The PDK used here is ASAP7 with modified .lib files: the timing, capacitance and power values were changed, while the .lef, .gds and wire RC files are unchanged. All results below are for the modified .lib, and differ from what the original PDK gives.

[config.mk]
export PLATFORM = asap7
export DESIGN_NAME = ack_bus_arbiter_seq
export DESIGN_NICKNAME = d
export VERILOG_FILES = /design/src/rtl/ack_bus_pkg.sv /design/src/rtl/ack_rr_pick.sv /design/src/rtl/ack_bus_arbiter_seq.sv
export SDC_FILE = /design/constraint.sdc
export NUM_CORES = 1
export LEC_CHECK = 0
export BUFFER_PORTS_ARGS = -buffer_cell BUFx4_ASAP7_75t_R
export CORE_UTILIZATION = 32
export CORNER = TC
export DETAILED_ROUTE_END_ITERATION = 10
export MAX_ROUTING_LAYER = M5
export PLACE_DENSITY = 0.63
export SKIP_CTS_REPAIR_TIMING = 1
export SLEW_MARGIN = 20
export SYNTH_ARGS = -nofsm -noshare
export SYNTH_HDL_FRONTEND = slang
export SYNTH_HIERARCHICAL = 1
export SYNTH_MINIMUM_KEEP_SIZE = 0
export SYNTH_SLANG_ARGS = --single-unit
export TC_NLDM_LIB_FILES = /design/modified/asap7sc7p5t_AO_RVT_TT_nldm_211120.lib /design/modified/asap7sc7p5t_INVBUF_RVT_TT_nldm_220122.lib /design/modified/asap7sc7p5t_OA_RVT_TT_nldm_211120.lib /design/modified/asap7sc7p5t_SIMPLE_RVT_TT_nldm_211120.lib /design/modified/asap7sc7p5t_SEQ_RVT_TT_nldm_220123.lib
[constraint.sdc]
# times in ps, capacitances in fF
create_clock -name clk -period 291 [get_ports clk]
set_input_delay 14.55 -clock clk [delete_from_list [all_inputs] [get_ports clk]]
set_output_delay 14.55 -clock clk [all_outputs]
set_load 2 [all_outputs]
[src/rtl/ack_bus_pkg.sv]
// Shared types and constants for the sequential ACK bus arbiter.
package ack_bus_pkg;

  // Arbiter FSM states.
  typedef enum logic [1:0] {
    StIdle,
    StGrant,
    StRelease
  } state_e;

  // Source IDs for the 4-source configuration.
  localparam int unsigned ID_MEM  = 0;
  localparam int unsigned ID_SHA  = 1;
  localparam int unsigned ID_AES  = 2;
  localparam int unsigned ID_CTRL = 3;

endpackage

[src/rtl/ack_rr_pick.sv]
// Combinational winner picker: lowest-index first (mode=0) or round-robin
// scan starting just after ptr (mode=1).
module ack_rr_pick #(
  parameter int unsigned N_SRC = 4,
  parameter int unsigned ID_W  = $clog2(N_SRC)
) (
  input  logic [N_SRC-1:0] req,
  input  logic [ID_W-1:0]  ptr,
  input  logic             mode,
  output logic             valid,
  output logic [ID_W-1:0]  winner,
  output logic [N_SRC-1:0] onehot
);

  int unsigned     pos;
  logic [ID_W-1:0] idx;

  // Scan candidates in priority order; the first requester found wins.
  always_comb begin
    valid  = 1'b0;
    winner = '0;
    onehot = '0;
    pos    = 0;
    idx    = '0;
    for (int unsigned i = 0; i < N_SRC; i++) begin
      pos = mode ? ((32'(ptr) + 32'd1 + i) % N_SRC) : i;
      idx = ID_W'(pos);
      if (!valid && req[idx]) begin
        valid       = 1'b1;
        winner      = idx;
        onehot[idx] = 1'b1;
      end
    end
  end

endmodule

[src/rtl/ack_bus_arbiter_seq.sv]
// Registered ACK bus arbiter: one-hot grant held until the winner drops its
// request or the hold timeout fires, with a one-cycle release gap between grants.
module ack_bus_arbiter_seq
  import ack_bus_pkg::*;
#(
  parameter int unsigned N_SRC    = 4,
  parameter int unsigned ID_W     = $clog2(N_SRC),
  parameter int unsigned RR_MODE  = 0,
  parameter int unsigned MAX_HOLD = 255,
  parameter int unsigned CNT_W    = 8
) (
  input  logic             clk,
  input  logic             rst_n,
  input  logic [N_SRC-1:0] req,
  output logic [N_SRC-1:0] ack_ready,
  output logic [ID_W-1:0]  winner_source_id,
  output logic             ack_event,
  output logic             busy,
  output logic             timeout_flag,
  output logic [CNT_W-1:0] grant_count,
  output logic             ack_valid_n_bus_o,
  output logic [ID_W-1:0]  ack_id_bus_o
);

  // Wide enough to hold MAX_HOLD; at least one bit when the timeout is disabled.
  localparam int unsigned HoldW = $clog2(MAX_HOLD + 2);

  state_e           state_q, state_d;
  logic [N_SRC-1:0] ack_ready_q, ack_ready_d;
  logic [ID_W-1:0]  winner_q, winner_d;
  logic [ID_W-1:0]  rr_ptr_q, rr_ptr_d;
  logic             ack_event_q, ack_event_d;
  logic             timeout_q, timeout_d;
  logic [CNT_W-1:0] cnt_q, cnt_d;
  logic [HoldW-1:0] hold_q, hold_d;

  logic             pick_valid;
  logic [ID_W-1:0]  pick_id;
  logic [N_SRC-1:0] pick_onehot;
  logic             hold_last;

  ack_rr_pick #(
    .N_SRC (N_SRC),
    .ID_W  (ID_W)
  ) u_pick (
    .req    (req),
    .ptr    (rr_ptr_q),
    .mode   (RR_MODE != 0),
    .valid  (pick_valid),
    .winner (pick_id),
    .onehot (pick_onehot)
  );

  // Current GRANT cycle is the MAX_HOLD-th one.
  assign hold_last = (hold_q + HoldW'(1)) == HoldW'(MAX_HOLD);

  // State and datapath registers.
  always_ff @(posedge clk or negedge rst_n) begin
    if (!rst_n) begin
      state_q     <= StIdle;
      ack_ready_q <= '0;
      winner_q    <= '0;
      rr_ptr_q    <= ID_W'(N_SRC - 1);
      ack_event_q <= 1'b0;
      timeout_q   <= 1'b0;
      cnt_q       <= '0;
      hold_q      <= '0;
    end else begin
      state_q     <= state_d;
      ack_ready_q <= ack_ready_d;
      winner_q    <= winner_d;
      rr_ptr_q    <= rr_ptr_d;
      ack_event_q <= ack_event_d;
      timeout_q   <= timeout_d;
      cnt_q       <= cnt_d;
      hold_q      <= hold_d;
    end
  end

  // Next-state: arbitrate in IDLE, hold in GRANT, one gap cycle in RELEASE.
  always_comb begin
    state_d     = state_q;
    ack_ready_d = ack_ready_q;
    winner_d    = winner_q;
    rr_ptr_d    = rr_ptr_q;
    ack_event_d = 1'b0;
    timeout_d   = timeout_q;
    cnt_d       = cnt_q;
    hold_d      = hold_q;
    unique case (state_q)
      StIdle: begin
        if (pick_valid) begin
          state_d     = StGrant;
          ack_ready_d = pick_onehot;
          winner_d    = pick_id;
          rr_ptr_d    = pick_id;
          ack_event_d = 1'b1;
          hold_d      = '0;
          if (cnt_q != '1) cnt_d = cnt_q + CNT_W'(1);
        end
      end
      StGrant: begin
        hold_d = hold_q + HoldW'(1);
        // Only the winner's own request matters; other requesters never preempt.
        if (!req[winner_q]) begin
          state_d     = StRelease;
          ack_ready_d = '0;
        end else if ((MAX_HOLD != 0) && hold_last) begin
          state_d     = StRelease;
          ack_ready_d = '0;
          timeout_d   = 1'b1;
        end
      end
      StRelease: begin
        state_d = StIdle;
      end
      default: begin
        state_d     = StIdle;
        ack_ready_d = '0;
      end
    endcase
  end

  // Registered outputs.
  always_comb begin
    ack_ready        = ack_ready_q;
    winner_source_id = winner_q;
    ack_event        = ack_event_q;
    busy             = (state_q != StIdle);
    timeout_flag     = timeout_q;
    grant_count      = cnt_q;
  end

  // Wired-AND image of the open-drain bus, straight from req.
  always_comb begin
    ack_valid_n_bus_o = ~|req;
    ack_id_bus_o      = '1;
    for (int unsigned i = 0; i < N_SRC; i++) begin
      if (req[ID_W'(i)]) ack_id_bus_o = ack_id_bus_o & ID_W'(i);
    end
  end

endmodule

[asap7_excerpts/config.mk]
# From asap7/config.mk (excerpt)
# A value set with ?= is a default, which the design's own settings replace.
export DONT_USE_CELLS          = *x1p*_ASAP7* *xp*_ASAP7*
export DONT_USE_CELLS          += SDF* ICG*
export PLACE_DENSITY ?= 0.60
export MIN_ROUTING_LAYER       ?= M2
export MIN_CLK_ROUTING_LAYER   ?= M4
export MAX_ROUTING_LAYER       ?= M7
[asap7_excerpts/tech.lef]
# From asap7/lef/asap7_tech_1x_201209.lef (excerpt)
LAYER M2
  TYPE ROUTING ;
  DIRECTION HORIZONTAL ;
  WIDTH 0.018 ;
  PITCH 0.045 0.036 ;
END M2
LAYER M3
  TYPE ROUTING ;
  DIRECTION VERTICAL ;
  PITCH 0.036 ;
  WIDTH 0.018 ;
END M3
LAYER M4
  TYPE ROUTING ;
  DIRECTION HORIZONTAL ;
  PITCH 0.048 ;
  WIDTH 0.024 ;
END M4
LAYER M5
  TYPE ROUTING ;
  DIRECTION VERTICAL ;
  PITCH 0.048 ;
  WIDTH 0.024 ;
END M5
LAYER M6
  TYPE ROUTING ;
  DIRECTION HORIZONTAL ;
  PITCH 0.064 ;
  WIDTH 0.032 ;
END M6
LAYER M7
  TYPE ROUTING ;
  DIRECTION VERTICAL ;
  PITCH 0.064 ;
  WIDTH 0.032 ;
  TYPE ROUTING ;
  DIRECTION VERTICAL ;
END M7
# From asap7/lef/asap7sc7p5t_28_R_1x_220121a.lef (excerpt)
SITE asap7sc7p5t
  CLASS CORE ;
  SIZE 0.054 BY 0.270 ;
END asap7sc7p5t
[asap7_excerpts/setRC.tcl]
# From asap7/setRC.tcl (excerpt)
# Resistance in kohm and capacitance in fF, per um of wire. Final timing uses extracted values instead.
set_layer_rc -layer M2 -resistance 4.62311E-02 -capacitance 1.84542E-01
set_layer_rc -layer M3 -resistance 3.63251E-02 -capacitance 1.53955E-01
set_layer_rc -layer M4 -resistance 2.03083E-02 -capacitance 1.89434E-01
set_layer_rc -layer M5 -resistance 1.93005E-02 -capacitance 1.71593E-01
set_layer_rc -layer M6 -resistance 1.18619E-02 -capacitance 1.76146E-01
set_layer_rc -layer M7 -resistance 1.25311E-02 -capacitance 1.47030E-01
set_wire_rc -signal -resistance 3.23151E-02 -capacitance 1.73323E-01
set_wire_rc -clock -resistance 5.13971E-02 -capacitance 1.44549E-01
[asap7_excerpts/modified/cells.lib]
/* Modified .lib (not the original ASAP7 values) */
/* An excerpt, not the whole library; the values are the modified ones that the flow read. It holds,
   for a selection of cell families, the type with the most instances after synthesis of run 1. Some
   cells of the worst setup path after layout of run 1 are included. Delay tables are given for some
   arcs of that path, cut to the rows and columns near its slews and loads. Where several tables fit
   an arc's edges, the slowest sets its delay; tables that set no delay on this path are left out.
   Further tables are examples, with their first few index points only. Units and nominal
   conditions, the same in each file, are given once. Everything else is left out. */
/* /design/modified/asap7sc7p5t_AO_RVT_TT_nldm_211120.lib (modified) */
library (asap7sc7p5t_AO_RVT_TT_nldm_211120) {
  delay_model : table_lookup;
  capacitive_load_unit (1,ff);
  leakage_power_unit : "1pW";
  time_unit : "1ps";
  voltage_unit : "1V";
  nom_voltage : 0.7;
  lu_table_template (delay_template_7x7_x1) {
    variable_1 : input_net_transition;
    variable_2 : total_output_net_capacitance;
  }
  power_lut_template (power_template_7x7_x1) {
    variable_1 : input_transition_time;
    variable_2 : total_output_net_capacitance;
  }
  cell (AO21x1_ASAP7_75t_R) {
    area : 0.08748;
    leakage_power () {
      value : 109.2;
    }
    pin (Y) {
      direction : output;
      function : "(A1 * A2) + (B)";
      max_capacitance : 46.08;
      internal_power () {
        related_pin : "B";
        when : "(!A1 * !A2)";
        rise_power (power_template_7x7_x1) {
          index_1 ("5, 10");
          index_2 ("0.72, 1.44");
          values ( \
            "0.0636754, 0.0662294", \
            "0.0610546, 0.0634643" \
          );
        }
      }
    }
    pin (A1) {
      direction : input;
      capacitance : 0.622748;
    }
    pin (A2) {
      direction : input;
      capacitance : 0.638422;
    }
    pin (B) {
      direction : input;
      capacitance : 0.639225;
    }
  }
  cell (AO22x1_ASAP7_75t_R) {
    area : 0.13122;
    pin (Y) {
      direction : output;
      function : "(A1 * A2) + (B1 * B2)";
      max_capacitance : 46.08;
      timing () {
        related_pin : "A2";
        timing_sense : positive_unate;
        timing_type : combinational;
        when : "(A1 * !B1 * B2)";
        cell_rise (delay_template_7x7_x1) {
          index_1 ("5, 10, 20, 40");
          index_2 ("1.44, 2.88, 5.76");
          values ( \
            "25.0769, 31.4204, 43.1537", \
            "26.574, 32.9171, 44.655", \
            "29.8596, 36.2066, 47.9549", \
            "35.4712, 41.8559, 53.6247" \
          );
        }
      }
    }
    pin (A1) {
      direction : input;
      capacitance : 0.41808;
    }
    pin (A2) {
      direction : input;
      capacitance : 0.457605;
    }
    pin (B1) {
      direction : input;
      capacitance : 0.444564;
    }
    pin (B2) {
      direction : input;
      capacitance : 0.474255;
    }
  }
  cell (AO32x1_ASAP7_75t_R) {
    area : 0.11664;
    pin (Y) {
      direction : output;
      function : "(A1 * A2 * A3) + (B1 * B2)";
      max_capacitance : 46.08;
      timing () {
        related_pin : "A2";
        timing_sense : positive_unate;
        timing_type : combinational;
        when : "(A1 * A3 * B1 * !B2)";
        cell_rise (delay_template_7x7_x1) {
          index_1 ("40, 80");
          index_2 ("0.72, 1.44");
          values ( \
            "30.3309, 34.1626", \
            "36.3671, 40.2398" \
          );
        }
      }
    }
    pin (A1) {
      direction : input;
      capacitance : 0.562687;
    }
    pin (A2) {
      direction : input;
      capacitance : 0.466897;
    }
    pin (A3) {
      direction : input;
      capacitance : 0.521166;
    }
    pin (B1) {
      direction : input;
      capacitance : 0.496217;
    }
    pin (B2) {
      direction : input;
      capacitance : 0.449269;
    }
  }
}
/* /design/modified/asap7sc7p5t_INVBUF_RVT_TT_nldm_220122.lib (modified) */
library (asap7sc7p5t_INVBUF_RVT_TT_nldm_211120) {
  lu_table_template (delay_template_7x7_x1) {
    variable_1 : input_net_transition;
    variable_2 : total_output_net_capacitance;
  }
  power_lut_template (power_template_7x7_x1) {
    variable_1 : input_transition_time;
    variable_2 : total_output_net_capacitance;
  }
  cell (BUFx2_ASAP7_75t_R) {
    area : 0.0729;
    leakage_power () {
      value : 87.3126;
    }
    pin (Y) {
      direction : output;
      function : "A";
      max_capacitance : 92.16;
      timing () {
        related_pin : "A";
        timing_sense : positive_unate;
        timing_type : combinational;
        cell_rise (delay_template_7x7_x1) {
          index_1 ("5, 10, 20");
          index_2 ("1.44, 2.88");
          values ( \
            "14.2255, 17.0106", \
            "15.7187, 18.4453", \
            "18.4324, 21.1775" \
          );
        }
      }
    }
    pin (A) {
      direction : input;
      capacitance : 0.486194;
    }
  }
  cell (INVx1_ASAP7_75t_R) {
    area : 0.04374;
    leakage_power () {
      value : 64.9717;
    }
    pin (Y) {
      direction : output;
      function : "!A";
      max_capacitance : 46.08;
      timing () {
        related_pin : "A";
        timing_sense : negative_unate;
        timing_type : combinational;
        cell_rise (delay_template_7x7_x1) {
          index_1 ("40, 80");
          index_2 ("2.88, 5.76, 11.52");
          values ( \
            "23.7183, 33.568, 52.5109", \
            "32.5422, 45.6285, 65.4807" \
          );
        }
      }
      internal_power () {
        related_pin : "A";
        rise_power (power_template_7x7_x1) {
          index_1 ("5, 10");
          index_2 ("0.72, 1.44");
          values ( \
            "0.0680826, 0.0698639", \
            "0.0650927, 0.0667733" \
          );
        }
      }
    }
    pin (A) {
      direction : input;
      capacitance : 0.657124;
    }
  }
}
/* /design/modified/asap7sc7p5t_OA_RVT_TT_nldm_211120.lib (modified) */
library (asap7sc7p5t_OA_RVT_TT_nldm_211120) {
  lu_table_template (delay_template_7x7_x1) {
    variable_1 : input_net_transition;
    variable_2 : total_output_net_capacitance;
  }
  cell (OAI21x1_ASAP7_75t_R) {
    area : 0.11664;
    leakage_power () {
      value : 172.305;
    }
    pin (Y) {
      direction : output;
      function : "(!A1 * !A2) + (!B)";
      max_capacitance : 46.08;
      timing () {
        related_pin : "A1";
        timing_sense : negative_unate;
        timing_type : combinational;
        cell_rise (delay_template_7x7_x1) {
          index_1 ("5, 10");
          index_2 ("0.72, 1.44");
          values ( \
            "8.26528, 10.5451", \
            "9.47888, 11.7816" \
          );
        }
      }
    }
    pin (A1) {
      direction : input;
      capacitance : 1.02341;
    }
    pin (A2) {
      direction : input;
      capacitance : 0.876297;
    }
    pin (B) {
      direction : input;
      capacitance : 1.15063;
    }
  }
}
/* /design/modified/asap7sc7p5t_SIMPLE_RVT_TT_nldm_211120.lib (modified) */
library (asap7sc7p5t_SIMPLE_RVT_TT_nldm_211120) {
  lu_table_template (delay_template_7x7_x1) {
    variable_1 : input_net_transition;
    variable_2 : total_output_net_capacitance;
  }
  cell (AND2x2_ASAP7_75t_R) {
    area : 0.08748;
    leakage_power () {
      value : 160.271;
    }
    pin (Y) {
      direction : output;
      function : "(A * B)";
      max_capacitance : 92.16;
    }
    pin (A) {
      direction : input;
      capacitance : 0.45916;
    }
    pin (B) {
      direction : input;
      capacitance : 0.500006;
    }
  }
  cell (AND3x1_ASAP7_75t_R) {
    area : 0.08748;
    pin (Y) {
      direction : output;
      function : "(A * B * C)";
      max_capacitance : 46.08;
      timing () {
        related_pin : "C";
        timing_sense : positive_unate;
        timing_type : combinational;
        cell_rise (delay_template_7x7_x1) {
          index_1 ("40, 80");
          index_2 ("0.72, 1.44");
          values ( \
            "30.674, 34.7275", \
            "35.3851, 39.5237" \
          );
        }
      }
    }
    pin (A) {
      direction : input;
      capacitance : 0.560267;
    }
    pin (B) {
      direction : input;
      capacitance : 0.525364;
    }
    pin (C) {
      direction : input;
      capacitance : 0.524675;
    }
  }
  cell (NAND2x1_ASAP7_75t_R) {
    area : 0.08748;
    leakage_power () {
      value : 72.076;
    }
    pin (Y) {
      direction : output;
      function : "(!A) + (!B)";
      max_capacitance : 46.08;
      timing () {
        related_pin : "A";
        timing_sense : negative_unate;
        timing_type : combinational;
        cell_rise (delay_template_7x7_x1) {
          index_1 ("5, 10, 20");
          index_2 ("0.72, 1.44, 2.88");
          values ( \
            "6.64134, 8.53843, 12.2386", \
            "7.7392, 9.69856, 13.3864", \
            "10.0804, 12.0029, 15.7364" \
          );
        }
      }
    }
    pin (A) {
      direction : input;
      capacitance : 1.27734;
    }
    pin (B) {
      direction : input;
      capacitance : 1.27753;
    }
  }
  cell (NOR2x1_ASAP7_75t_R) {
    area : 0.08748;
    leakage_power () {
      value : 63.1884;
    }
    pin (Y) {
      direction : output;
      function : "(!A * !B)";
      max_capacitance : 46.08;
      timing () {
        related_pin : "A";
        timing_sense : negative_unate;
        timing_type : combinational;
        cell_rise (delay_template_7x7_x1) {
          index_1 ("5, 10, 20");
          index_2 ("0.72, 1.44");
          values ( \
            "8.26157, 10.759", \
            "9.60001, 12.1172", \
            "11.7251, 14.526" \
          );
        }
      }
    }
    pin (A) {
      direction : input;
      capacitance : 1.26171;
    }
    pin (B) {
      direction : input;
      capacitance : 1.28165;
    }
  }
  cell (OR3x1_ASAP7_75t_R) {
    area : 0.08748;
    leakage_power () {
      value : 125.459;
    }
    pin (Y) {
      direction : output;
      function : "(A) + (B) + (C)";
      max_capacitance : 46.08;
      timing () {
        related_pin : "A";
        timing_sense : positive_unate;
        timing_type : combinational;
        cell_rise (delay_template_7x7_x1) {
          index_1 ("5, 10");
          index_2 ("0.72, 1.44");
          values ( \
            "8.91415, 10.9645", \
            "10.0369, 12.0834" \
          );
        }
      }
    }
    pin (A) {
      direction : input;
      capacitance : 0.644745;
    }
    pin (B) {
      direction : input;
      capacitance : 0.602838;
    }
    pin (C) {
      direction : input;
      capacitance : 0.603149;
    }
  }
  cell (TIEHIx1_ASAP7_75t_R) {
    area : 0.04374;
    leakage_power () {
      value : 0.754076;
    }
    pin (H) {
      direction : output;
      function : "1";
    }
  }
  cell (XNOR2x2_ASAP7_75t_R) {
    area : 0.16038;
    leakage_power () {
      value : 283.844;
    }
    pin (Y) {
      direction : output;
      function : "(A * B) + (!A * !B)";
      max_capacitance : 92.16;
      timing () {
        related_pin : "A";
        timing_sense : positive_unate;
        timing_type : combinational;
        when : "B";
        cell_rise (delay_template_7x7_x1) {
          index_1 ("5, 10");
          index_2 ("1.44, 2.88");
          values ( \
            "19.4394, 22.72", \
            "20.4643, 23.7446" \
          );
        }
      }
    }
    pin (A) {
      direction : input;
      capacitance : 1.20609;
    }
    pin (B) {
      direction : input;
      capacitance : 1.16603;
    }
  }
}
/* /design/modified/asap7sc7p5t_SEQ_RVT_TT_nldm_220123.lib (modified) */
library (asap7sc7p5t_SEQ_RVT_TT_nldm_220123) {
  lu_table_template (delay_template_7x7) {
    variable_1 : input_net_transition;
    variable_2 : total_output_net_capacitance;
  }
  power_lut_template (passive_power_template_7x1) {
    variable_1 : input_transition_time;
  }
  cell (DFFASRHQNx1_ASAP7_75t_R) {
    area : 0.37908;
    leakage_power () {
      value : 222.187;
    }
    pin (QN) {
      direction : output;
      function : "IQN";
      max_capacitance : 46.08;
      timing () {
        related_pin : "CLK";
        timing_sense : non_unate;
        timing_type : rising_edge;
        cell_fall (delay_template_7x7) {
          index_1 ("10, 20, 40");
          index_2 ("5.76, 11.52");
          values ( \
            "52.7197, 66.5562", \
            "54.8721, 68.7098", \
            "58.502, 72.3494" \
          );
        }
      }
    }
    pin (CLK) {
      direction : input;
      capacitance : 0.439754;
      internal_power () {
        when : "(!D * !RESETN * !SETN * !QN)";
        rise_power (passive_power_template_7x1) {
          index_1 ("5, 10");
          values ( \
            "0.202931, 0.200722" \
          );
        }
      }
    }
    pin (D) {
      direction : input;
      capacitance : 0.533595;
    }
    pin (RESETN) {
      direction : input;
      capacitance : 0.7028;
    }
    pin (SETN) {
      direction : input;
      capacitance : 1.02548;
    }
    ff (IQN,IQNN) {
      clear : "!SETN";
      clocked_on : "CLK";
      next_state : "!D";
      preset : "!RESETN";
    }
  }
}
# results with the modified .lib
Cells and area after synthesis of run 1, for the excerpt's cell types
Cells by type: INVx1 (number 37, area 1.618 um^2); DFFASRHQNx1 (number 29, area 10.993 um^2); AO21x1 (number 19, area 1.662 um^2); OR3x1 (number 15, area 1.312 um^2); AND2x2 (number 13, area 1.137 um^2); NOR2x1 (number 12, area 1.050 um^2); AND3x1 (number 10, area 0.875 um^2); NAND2x1 (number 10, area 0.875 um^2); OAI21x1 (number 8, area 0.933 um^2); BUFx2 (number 7, area 0.510 um^2); AO32x1 (number 6, area 0.700 um^2); XNOR2x2 (number 5, area 0.802 um^2); AO22x1 (number 1, area 0.131 um^2); TIEHIx1 (number 1, area 0.044 um^2); other types (24) (number 64, area 7.640 um^2); total (number 237, area 30.283 um^2).

Cell delays on the worst setup path of the routed design of run 1
With extracted wires. A load is pins plus wire; the timer also models wire resistance, so a delay can differ from the table's value at that load.

Path kind: register -> register. Clock arrival at the launching flip-flop: 39.0 ps.

Arc by arc: DFFASRHQNx1 (arc CLK->QN, edge in and out rise->fall, input wire delay 0.0 ps, input transition 21.3 ps, load 9.68 fF, cell delay 64.0 ps); INVx1 (arc A->Y, edge in and out fall->rise, input wire delay 0.8 ps, input transition 55.4 ps, load 4.07 fF, cell delay 31.5 ps); AND3x1 (arc C->Y, edge in and out rise->rise, input wire delay 0.5 ps, input transition 40.9 ps, load 0.61 fF, cell delay 30.1 ps); AO22x1 (arc A2->Y, edge in and out rise->rise, input wire delay 0.1 ps, input transition 13.4 ps, load 5.19 fF, cell delay 43.1 ps); AO32x1 (arc A2->Y, edge in and out rise->rise, input wire delay 0.7 ps, input transition 52.4 ps, load 0.60 fF, cell delay 31.5 ps).

Data arrival time: 241.4 ps. Data required time: 318.8 ps. Slack: 77.3 ps.

# results with the modified .lib
==> results of run 1 <==
==> worst reg2reg max path: stages (launching register included) <==
cell         delay [ps]
DFFASRHQNx1          64
INVx1                32
AND3x1               31
AO22x1               43
AO32x1               32
==> cell type report <==
type | count | area, um^2 | share of cell area
well taps | 70 | 2.04 | 0.0575
clock buffers | 7 | 0.554 | 0.0156
flip-flops and latches | 29 | 11.0 | 0.310
tie cells | 30 | 1.31 | 0.0370
repair buffers | 28 | 2.77 | 0.0781
multi-input cells | 153 | 16.1 | 0.453
inverters | 39 | 1.74 | 0.0489
==> power breakdown <==
| part | internal (mW) | leakage, nW | switching [mW] |
|---|---|---|---|
| combinational | 0.134 | 18.6 | 0.196 |
| sequential | 0.124 | 3.63 | 0.0588 |
| clock | 0.0226 | 0.349 | 0.0374 |
| total | 0.281 | 22.6 | 0.292 |
==> layer usage <==
metal | wire [um] | GRT usage | share of wire | up-vias
M1 | - | - | - | 886
M2 | 213 | 0.113 | 0.38 | 1251
M3 | 287 | 0.103 | 0.51 | 112
M4 | 37 | 0.0129 | 0.066 | 26
M5 | 20 | 0.0180 | 0.036 | 0
M6 | 0 | - | 0 | 0
M7 | 0 | - | 0 | -
==> cells in the mapped netlist, types with 6 or more instances <==
| master | count |
|---|---|
| AND2x2 | 13 |
| AND3x1 | 10 |
| AO21x1 | 19 |
| AO32x1 | 6 |
| BUFx2 | 7 |
| DFFASRHQNx1 | 29 |
| INVx1 | 37 |
| NAND2x1 | 10 |
| NOR2x1 | 12 |
| OA21x2 | 6 |
| OAI21x1 | 8 |
| OR3x1 | 15 |
| OR4x1 | 10 |
==> sequential cells by signal (all words and copies together) (netlist names) <==
name	cells
timeout_flag	1
rr_ptr_q	2
state_q	2
winner_source_id	2
grant_count	8
ack_event	1
hold_q	9
ack_ready	4
==> layout by cell type (no fill, tap or decap) <==
cell type / instances
AND2x2: 13
AND3x1: 10
AND4x1: 2
AND4x2: 1
AND5x1: 2
AO211x2: 2
AO21x1: 19
AO21x2: 1
AO221x1: 1
AO221x2: 2
AO22x1: 1
AO32x1: 6
AOI211x1: 2
AOI21x1: 5
AOI22x1: 2
BUFx2: 9
BUFx4: 25
BUFx4f: 1
DFFASRHQNx1: 29
INVx1: 37
INVx2: 2
NAND2x1: 10
NAND3x1: 1
NOR2x1: 12
OA211x2: 5
OA21x2: 6
OAI21x1: 8
OR2x2: 3
OR3x1: 15
OR4x1: 10
OR4x2: 3
OR5x1: 4
TIEHIx1: 29
TIELOx1: 1
XNOR2x2: 5
XOR2x1: 1
XOR2x2: 1
==> cells by family after synthesis <==
kind of cell,after synthesis,share of synthesized area
compound gates,60,0.227
xor+xnor,7,0.0376
buf+inv,53,0.103
flops,29,0.363
other cells,2,0.00289
simple gates,86,0.266
==> worst paths after layout <==
path	to	slack, ps	cells after the start
worst max-delay path	ack_ready[2]	77	4
worst min-delay path	hold_q[1]	13	3
worst max register to register	ack_ready[2]	77	4
worst min register to register	hold_q[8]	36	1
max in group asynchronous	hold_q[7]	238	4
min in group clk	hold_q[8]	36	1
==> through the flow <==
stage          utilization  instances  instance area (um^2)  power [mW]  worst slack, ps
2_1_floorplan            -        265                  31.5       0.455              106
3_3_place_gp         0.380        346                  34.7       0.513             77.8
3_5_place_dp         0.380        346                  34.7       0.514             77.2
4_1_cts              0.386        353                  35.3       0.573             76.2
5_1_grt              0.389        356                  35.5       0.602             69.2
6_report             0.389        356                  35.5       0.573             77.3
==> flow_summary.ini, run 1 <==
[power]
peakVddDrop_mv = 4.71
p_leak_nw = 22.6
powerDensity_nw_per_um2 = 16100

[outcome]
status = completed

[global_routing]
grt_pass1_wl_um = 921
groute.usage.overall = 0.0660
grt_pass1_vias = 2014
grt_max_degree = 30
gr-total-overflow = 0

[placement]
port_buffers = 25
hpwl_um = 418
globalplace.congestion = 0.540

[cts]
cts_num_sinks = 29
cts_tree = built
clockBufferDepth = 2
cts.clk_slew.worst_paths_ps = 22
clk_latency_ps = 40
numCtsBuffers = 5
h-tree-depth = 2
clockRootBuffer = BUFx2

[critical_path]
crit_type = reg -> reg
worstSetupStartpoint = state_q[0]
r2r-start = state_q[0]
worstPathRequired_ps = 319
critPathSlowestCell = DFFASRHQNx1
critical_path.endpoint_type = register
critical-path-top-delay-family = compound AO/OA/AOI/OAI gates
slowest_delay_ps = 64
crit_fanout = 11
cp_num_buf_inv = 1
arrival_ps = 241
worst_setup_path_start_kind = register
cp_cell_sequence = INVx1 > AND3x1 > AO22x1 > AO32x1

[sta]
finalSetupViolCount = 0
fin_skew_ps = 2.85
slew_headroom = 0.796
fin_crit_sh = 0.734
worst_pin_slew_ps = 65.2
fmax_ghz = 4.68
fin_crit_ps = 214
hold-worst-slack_ps = 13.2
drv_slew = 0
finalHoldViolations = 0
rsz0062_at_grt = no
fin_tns_setup_ps = 0

[floorplan]
rows = 35
die_h_um = 11.7
start_util = 0.332
die_area_um2 = 138
die_x_um = 11.7
ioPinCount = 26
core_area_um2 = 91.3

[logic_synthesis]
netlist.area_leader.share = 0.363
yosys-top-cells-area = DFFASRHQNx1, AO21x1, INVx1, OR3x1, AND2x2
ys.flop_type = DFFASRHQNx1
syn_area_per_cell_um2 = 0.128
yosysTopAreaCell = DFFASRHQNx1
synth.distinct_cells = 38
synth-seq-cells = 29
syn-cell-area_um2 = 30.3
yosysSeqAreaShare = 0.363
async_flop_share = 1.00
yosysWarnings = 33
syn_inst = 237

[layout]
nFillCells = 466
fin_nets = 292
syn_to_final_growth_pct = 17.2
num_antenna_cells = 0
drive_gt1_frac = 0.276

[detailed_routing]
drt_iter0_drc = 58
dr.pass1.iters = 4
drt-total-wl_um = 558
wl_per_cell_um = 1.57
viasPerCell = 6.39
drc = 0
via_count = 2275
ant_nets = 0

[hold_path]
holdCritPathClass = in -> async

[flow_run]
maxCapViolCount = 0
(Power assumes the default switching activity.)
==> inputs of run 2 (changes only) <==
Settings changed: ABC_AREA from default to 1.
Clock period 291 ps to 203 ps, I/O delays scaled along.
# results with the modified .lib
==> run 2 against run 1 <==
Maximum frequency up 8.9%. Clock skew up 0.64 ps. Die area increased by 7.5%. Largest cell class unchanged. Largest power group unchanged. Highest routed layer unchanged.
==> flow_summary.ini, run 2 <==
[detailed_routing]
dr.pass1.iters = 2
viasPerCell = 5.46
wl_per_cell_um = 1.32
drc = 0
via_count = 2223
drt_iter0_drc = 26
ant_nets = 0
drt-total-wl_um = 538

[cts]
clockRootBuffer = BUFx2
clockBufferDepth = 2
cts_num_sinks = 29
h-tree-depth = 2
cts.clk_slew.worst_paths_ps = 23
clk_latency_ps = 40
cts_tree = built
numCtsBuffers = 5

[logic_synthesis]
yosysMostFrequentCell = INVx1
yosysWarnings = 33
synth-xor-area-share = 0.0485
synth_fa_ha_area_frac = 0
yosys-top-cells-area = DFFASRHQNx1, NAND2x1, OAI21x1, NAND3x1, INVx1
netlist.area_leader.share = 0.333
synthSimpleGateAreaFrac = 0.336
ys.flop_type = DFFASRHQNx1
yosysTopAreaCell = DFFASRHQNx1
synth.distinct_cells = 33
synth-seq-cells = 29
synth_comb_area_leader = simple AND/OR/NAND/NOR gates
syn-cell-area_um2 = 33.0
yosys-top-cells-count = INVx1, NAND2x1, DFFASRHQNx1
syn_area_per_cell_um2 = 0.128
yosysSeqAreaShare = 0.333
synth-compound-area-share = 0.153
async_flop_share = 1.00
syn_inst = 258

[global_routing]
grt_pass1_vias = 2056
groute.usage.overall = 0.0593
grt_max_degree = 30
gr-total-overflow = 0
grt_pass1_wl_um = 894

[flow_run]
maxCapViolCount = 0

[power]
peakVddDrop_mv = 7.44
p_seq_frac = 0.225
internal-power_uw = 398
clkPwrFrac = 0.090
powerDensity_nw_per_um2 = 23000
p_leak_nw = 26.5
swShare = 0.567
combPwrFrac = 0.685
power.switching_uw = 522

[sta]
fin_skew_ps = 3.49
worst_pin_slew_ps = 96.3
fmax_ghz = 5.10
slew_headroom = 0.699
drv_slew = 0
rsz0062_at_grt = no
fin_tns_setup_ps = 0
worst_slack_ps = 6.79
fin_crit_ps = 196
finalHoldViolations = 0
fin_crit_sh = 0.967
finalSetupViolCount = 0

[critical_path]
rrSetupSlack_ps = 7
arrival_ps = 223
rr_worst_depth = 8
cp_cell_sequence = INVx8 > NAND2x2 > OR3x1 > OR3x2 > OAI21x1 > BUFx4f > NAND2x1 > OAI21x1
r2r-end = grant_count[3]
worst_setup_path_start_kind = register
critPathSlowestCell = DFFASRHQNx1
r2r-start = grant_count[1]
critical_path.endpoint_type = register
slowest_delay_ps = 55
crit_fanout = 6
crit_type = reg -> reg
cp_common_cell = OAI21x1
worstPathRequired_ps = 230

[floorplan]
core_area_um2 = 101
die_x_um = 12.2
ioPinCount = 26
die_h_um = 12.2
die_area_um2 = 148
rows = 37
start_util = 0.328

[outcome]
status = completed

[layout]
syn_to_final_growth_pct = 21.2
drive_gt1_frac = 0.285
multi_input_area_um2 = 17.7
num_antenna_cells = 0
regArea_um2 = 11.0
final_cell_mix = INVx1, NAND2x1, DFFASRHQNx1, TIEHIx1, BUFx4
largest_reg_flops = 9
fin_nets = 338
nFillCells = 537
largest_register = hold_q
final_common_cell = INVx1

[placement]
hpwl_um = 433
dp_slack_ps = 3.78
port_buffers = 25
globalplace.congestion = 0.553

[hold_path]
holdCritPathClass = in -> async
## run 2: cell types whose count changed in the layout (fill, tap and decap cells not counted), sizes merged, moves of 8 or more
cell   change
INV       +21
OR4       -12
AND3       -9
AO21       -8
OAI21     +16
AND2      -10
BUF       +16
NAND2     +37
NAND3     +13
## run 2: worst max-delay path, delay by kind of cell (launching register included)
kind            cells  cell delay [ps]
compound gates      2               24
buf+inv             2               35
flops               1               54
simple gates        4               68
## run 2: cells by family after synthesis
kind of cell	after synthesis
flops	29
xor+xnor	10
compound gates	45
simple gates	108
buf+inv	64
other cells	2
## run 2: power by group through the flow
stage                     Combinational, mW  Sequential [mW]  Clock, mW
after floorplan                       0.534            0.208          0
after global placement                0.619            0.210          0
after detailed placement              0.622            0.210          0
after CTS                             0.622            0.208     0.0845
after global routing                  0.664            0.211     0.0901
final                                 0.630            0.207     0.0827
## run 2: worst max path at each step
stage | startpoint | to | slack, ps | cells past startpoint
final | grant_count[1] | grant_count[3] | 7 | 8
after floorplan | grant_count[1] | grant_count[4] | 16 | 8
after detailed placement | req[1] | grant_count[3] | 4 | 11
after global routing | grant_count[1] | grant_count[4] | 0.5 | 8
after CTS | grant_count[1] | grant_count[4] | 5 | 8
after global placement | req[1] | grant_count[2] | 6 | 11
## run 2: layer usage
| layer | up-vias | track usage | wire, um |
|---|---|---|---|
| M1 | 919 | - | - |
| M2 | 1235 | 0.103 | 233 |
| M3 | 53 | 0.0904 | 268 |
| M4 | 16 | 0.0153 | 23 |
| M5 | 0 | 0.0131 | 13 |
| M6 | 0 | - | 0 |
| M7 | - | - | 0 |
## run 2: metrics by stage
step           utilization  cells  hold WS, ps  total power, mW  cell area [um^2]
2_1_floorplan            -    286        -6.92            0.742              34.3
3_3_place_gp         0.387    394         29.2            0.828              39.1
3_5_place_dp         0.387    394         29.2            0.832              39.1
4_1_cts              0.393    402        -16.9            0.914              39.6
5_1_grt              0.397    407         5.44            0.965              40.1
6_report             0.397    407         6.99            0.920              40.1
## run 2: final cells by class
| cell class | instances | share of cell area |
|---|---|---|
| inverter | 58 | 0.0754 |
| sequential | 29 | 0.274 |
| timing repair buffer | 45 | 0.107 |
| multi-input combinational | 163 | 0.443 |
| tap | 74 | 0.0539 |
| clock inverter | 2 | 0.00291 |
| tie | 30 | 0.0328 |
| clock buffer | 6 | 0.0109 |
==> inputs of run 3 (changes only) <==
Clock period 203 ps to 190 ps, I/O delays scaled along.
# results with the modified .lib
==> run 3 against run 2 <==
Global-route usage up 0.42 points. First-iteration DRC count decreased by 15%. Worst hold slack got worse by 0.30 ps.
==> flow_summary.ini, run 3 (same netlist as run 2, synthesis figures left out) <==
[detailed_routing]
dr.pass1.iters = 2
wl_m2_um = 231
viasPerCell = 5.40
wl_m4_um = 37
drt-total-wl_um = 561
ant_nets = 0
wl_per_cell_um = 1.35
drt_iter0_drc = 22
wl_m3_um = 280
via_count = 2250
drc = 0
highest_layer = M5

[sta]
slew_headroom = 0.696
finalHoldViolations = 0
worst_slack_ps = 6.63
drv_slew = 0
worst_pin_slew_ps = 97.2
fin_tns_setup_ps = 0
finalSetupViolCount = 0
rsz0062_at_grt = no
fin_crit_ps = 183
fin_crit_sh = 0.965
hold-worst-slack_ps = 6.69
fmax_ghz = 5.45
fin_skew_ps = 4.32

[floorplan]
start_util = 0.328
die_x_um = 12.2
ioPinCount = 26
die_area_um2 = 148
rows = 37
core_area_um2 = 101
die_h_um = 12.2

[cts]
cts_num_sinks = 29
h-tree-depth = 2
clockBufferDepth = 2
clk_latency_ps = 41
cts_tree = built
clockRootBuffer = BUFx2
cts.clk_slew.worst_paths_ps = 24
numCtsBuffers = 5

[layout]
largest_register = hold_q
nFillCells = 561
regArea_um2 = 11.0
num_antenna_cells = 0
largest_reg_flops = 9
drive_gt1_frac = 0.306
final_common_cell = INVx1
fin_nets = 348
final_cell_mix = INVx1, NAND2x1, DFFASRHQNx1, TIEHIx1, BUFx4
multi_input_area_um2 = 17.7
syn_to_final_growth_pct = 24.5

[placement]
port_buffers = 25
dp_slack_ps = 5.31
hpwl_um = 449
globalplace.congestion = 0.563

[critical_path]
critPathSlowestCell = DFFASRHQNx1
crit_type = reg -> reg
critical_path.endpoint_type = register
crit_fanout = 4
cp_cell_sequence = INVx8 > NAND2x2 > OR3x1 > OR3x2 > OAI21x1 > BUFx3 > NAND2x1 > OAI21x1
slowest_delay_ps = 54
worstPathRequired_ps = 220
worst_setup_path_start_kind = register
arrival_ps = 213
cp_common_cell = OAI21x1

[global_routing]
gr-total-overflow = 0
groute.usage.overall = 0.0635
grt_max_degree = 30
grt_pass1_vias = 2195
grt_pass1_wl_um = 963

[power]
fin_total_pwr_mw = 1.02
powerDensity_nw_per_um2 = 24800
p_leak_nw = 27.6
peakVddDrop_mv = 8.65

[flow_run]
maxCapViolCount = 0

[hold_path]
holdCritPathClass = in -> async

[outcome]
status = completed
[run 3: cell count changes in the layout (fill, tap and decap cells not counted), sizes merged]
| cell | delta |
|---|---|
| BUF | +11 |
| INV | -1 |
[run 3: per-stage QoR]
stage	util	cell area (um^2)	instances
2_1_floorplan	-	34.3	286
3_3_place_gp	0.398	40.2	405
3_5_place_dp	0.398	40.2	405
4_1_cts	0.404	40.8	413
5_1_grt	0.408	41.1	417
6_report	0.408	41.1	417
[run 3: final timing paths]
path	start	endpoint	slack, ps	depth (start not counted)
max	grant_count[1]	grant_count[1]	7	8
min	rst_n	rr_ptr_q[0]	7	4
max reg2reg	grant_count[1]	grant_count[1]	7	8
min reg2reg	timeout_flag	timeout_flag	35	1
max in group asynchronous	rst_n	grant_count[5]	116	5
min in group clk	timeout_flag	timeout_flag	35	1
[run 3: critical path, delay by kind of cell, from the launching register on]
| family | cells | cell delay (ps) |
|---|---|---|
| buffers and inverters | 2 | 35 |
| AND/OR/NAND/NOR | 4 | 59 |
| AO/OA/AOI/OAI | 2 | 24 |
| flip-flops | 1 | 54 |
[run 3: layout make-up]
cell class,instances,area share
Tap cell,74,0.0524
Clock inverter,1,0.00177
Tie cell,30,0.0319
Inverter,58,0.0734
Clock buffer,7,0.0135
Sequential cell,29,0.267
Multi-Input combinational cell,163,0.431
Timing Repair Buffer,55,0.129
[run 3: layer usage]
| layer | vias to the layer above | track usage |
|---|---|---|
| M4 | 16 | 0.0156 |
| M3 | 77 | 0.100 |
| M5 | 0 | 0.0120 |
| M1 | 939 | - |
| M7 | - | - |
| M6 | 0 | - |
| M2 | 1218 | 0.109 |
[run 3: where the power goes]
part	leakage, nW	total [mW]	switching (mW)	internal [mW]
Clock	0.447	0.0969	0.0611	0.0358
Combinational	23.6	0.706	0.453	0.253
Sequential	3.56	0.219	0.0517	0.167
Total	27.6	1.02	0.565	0.456
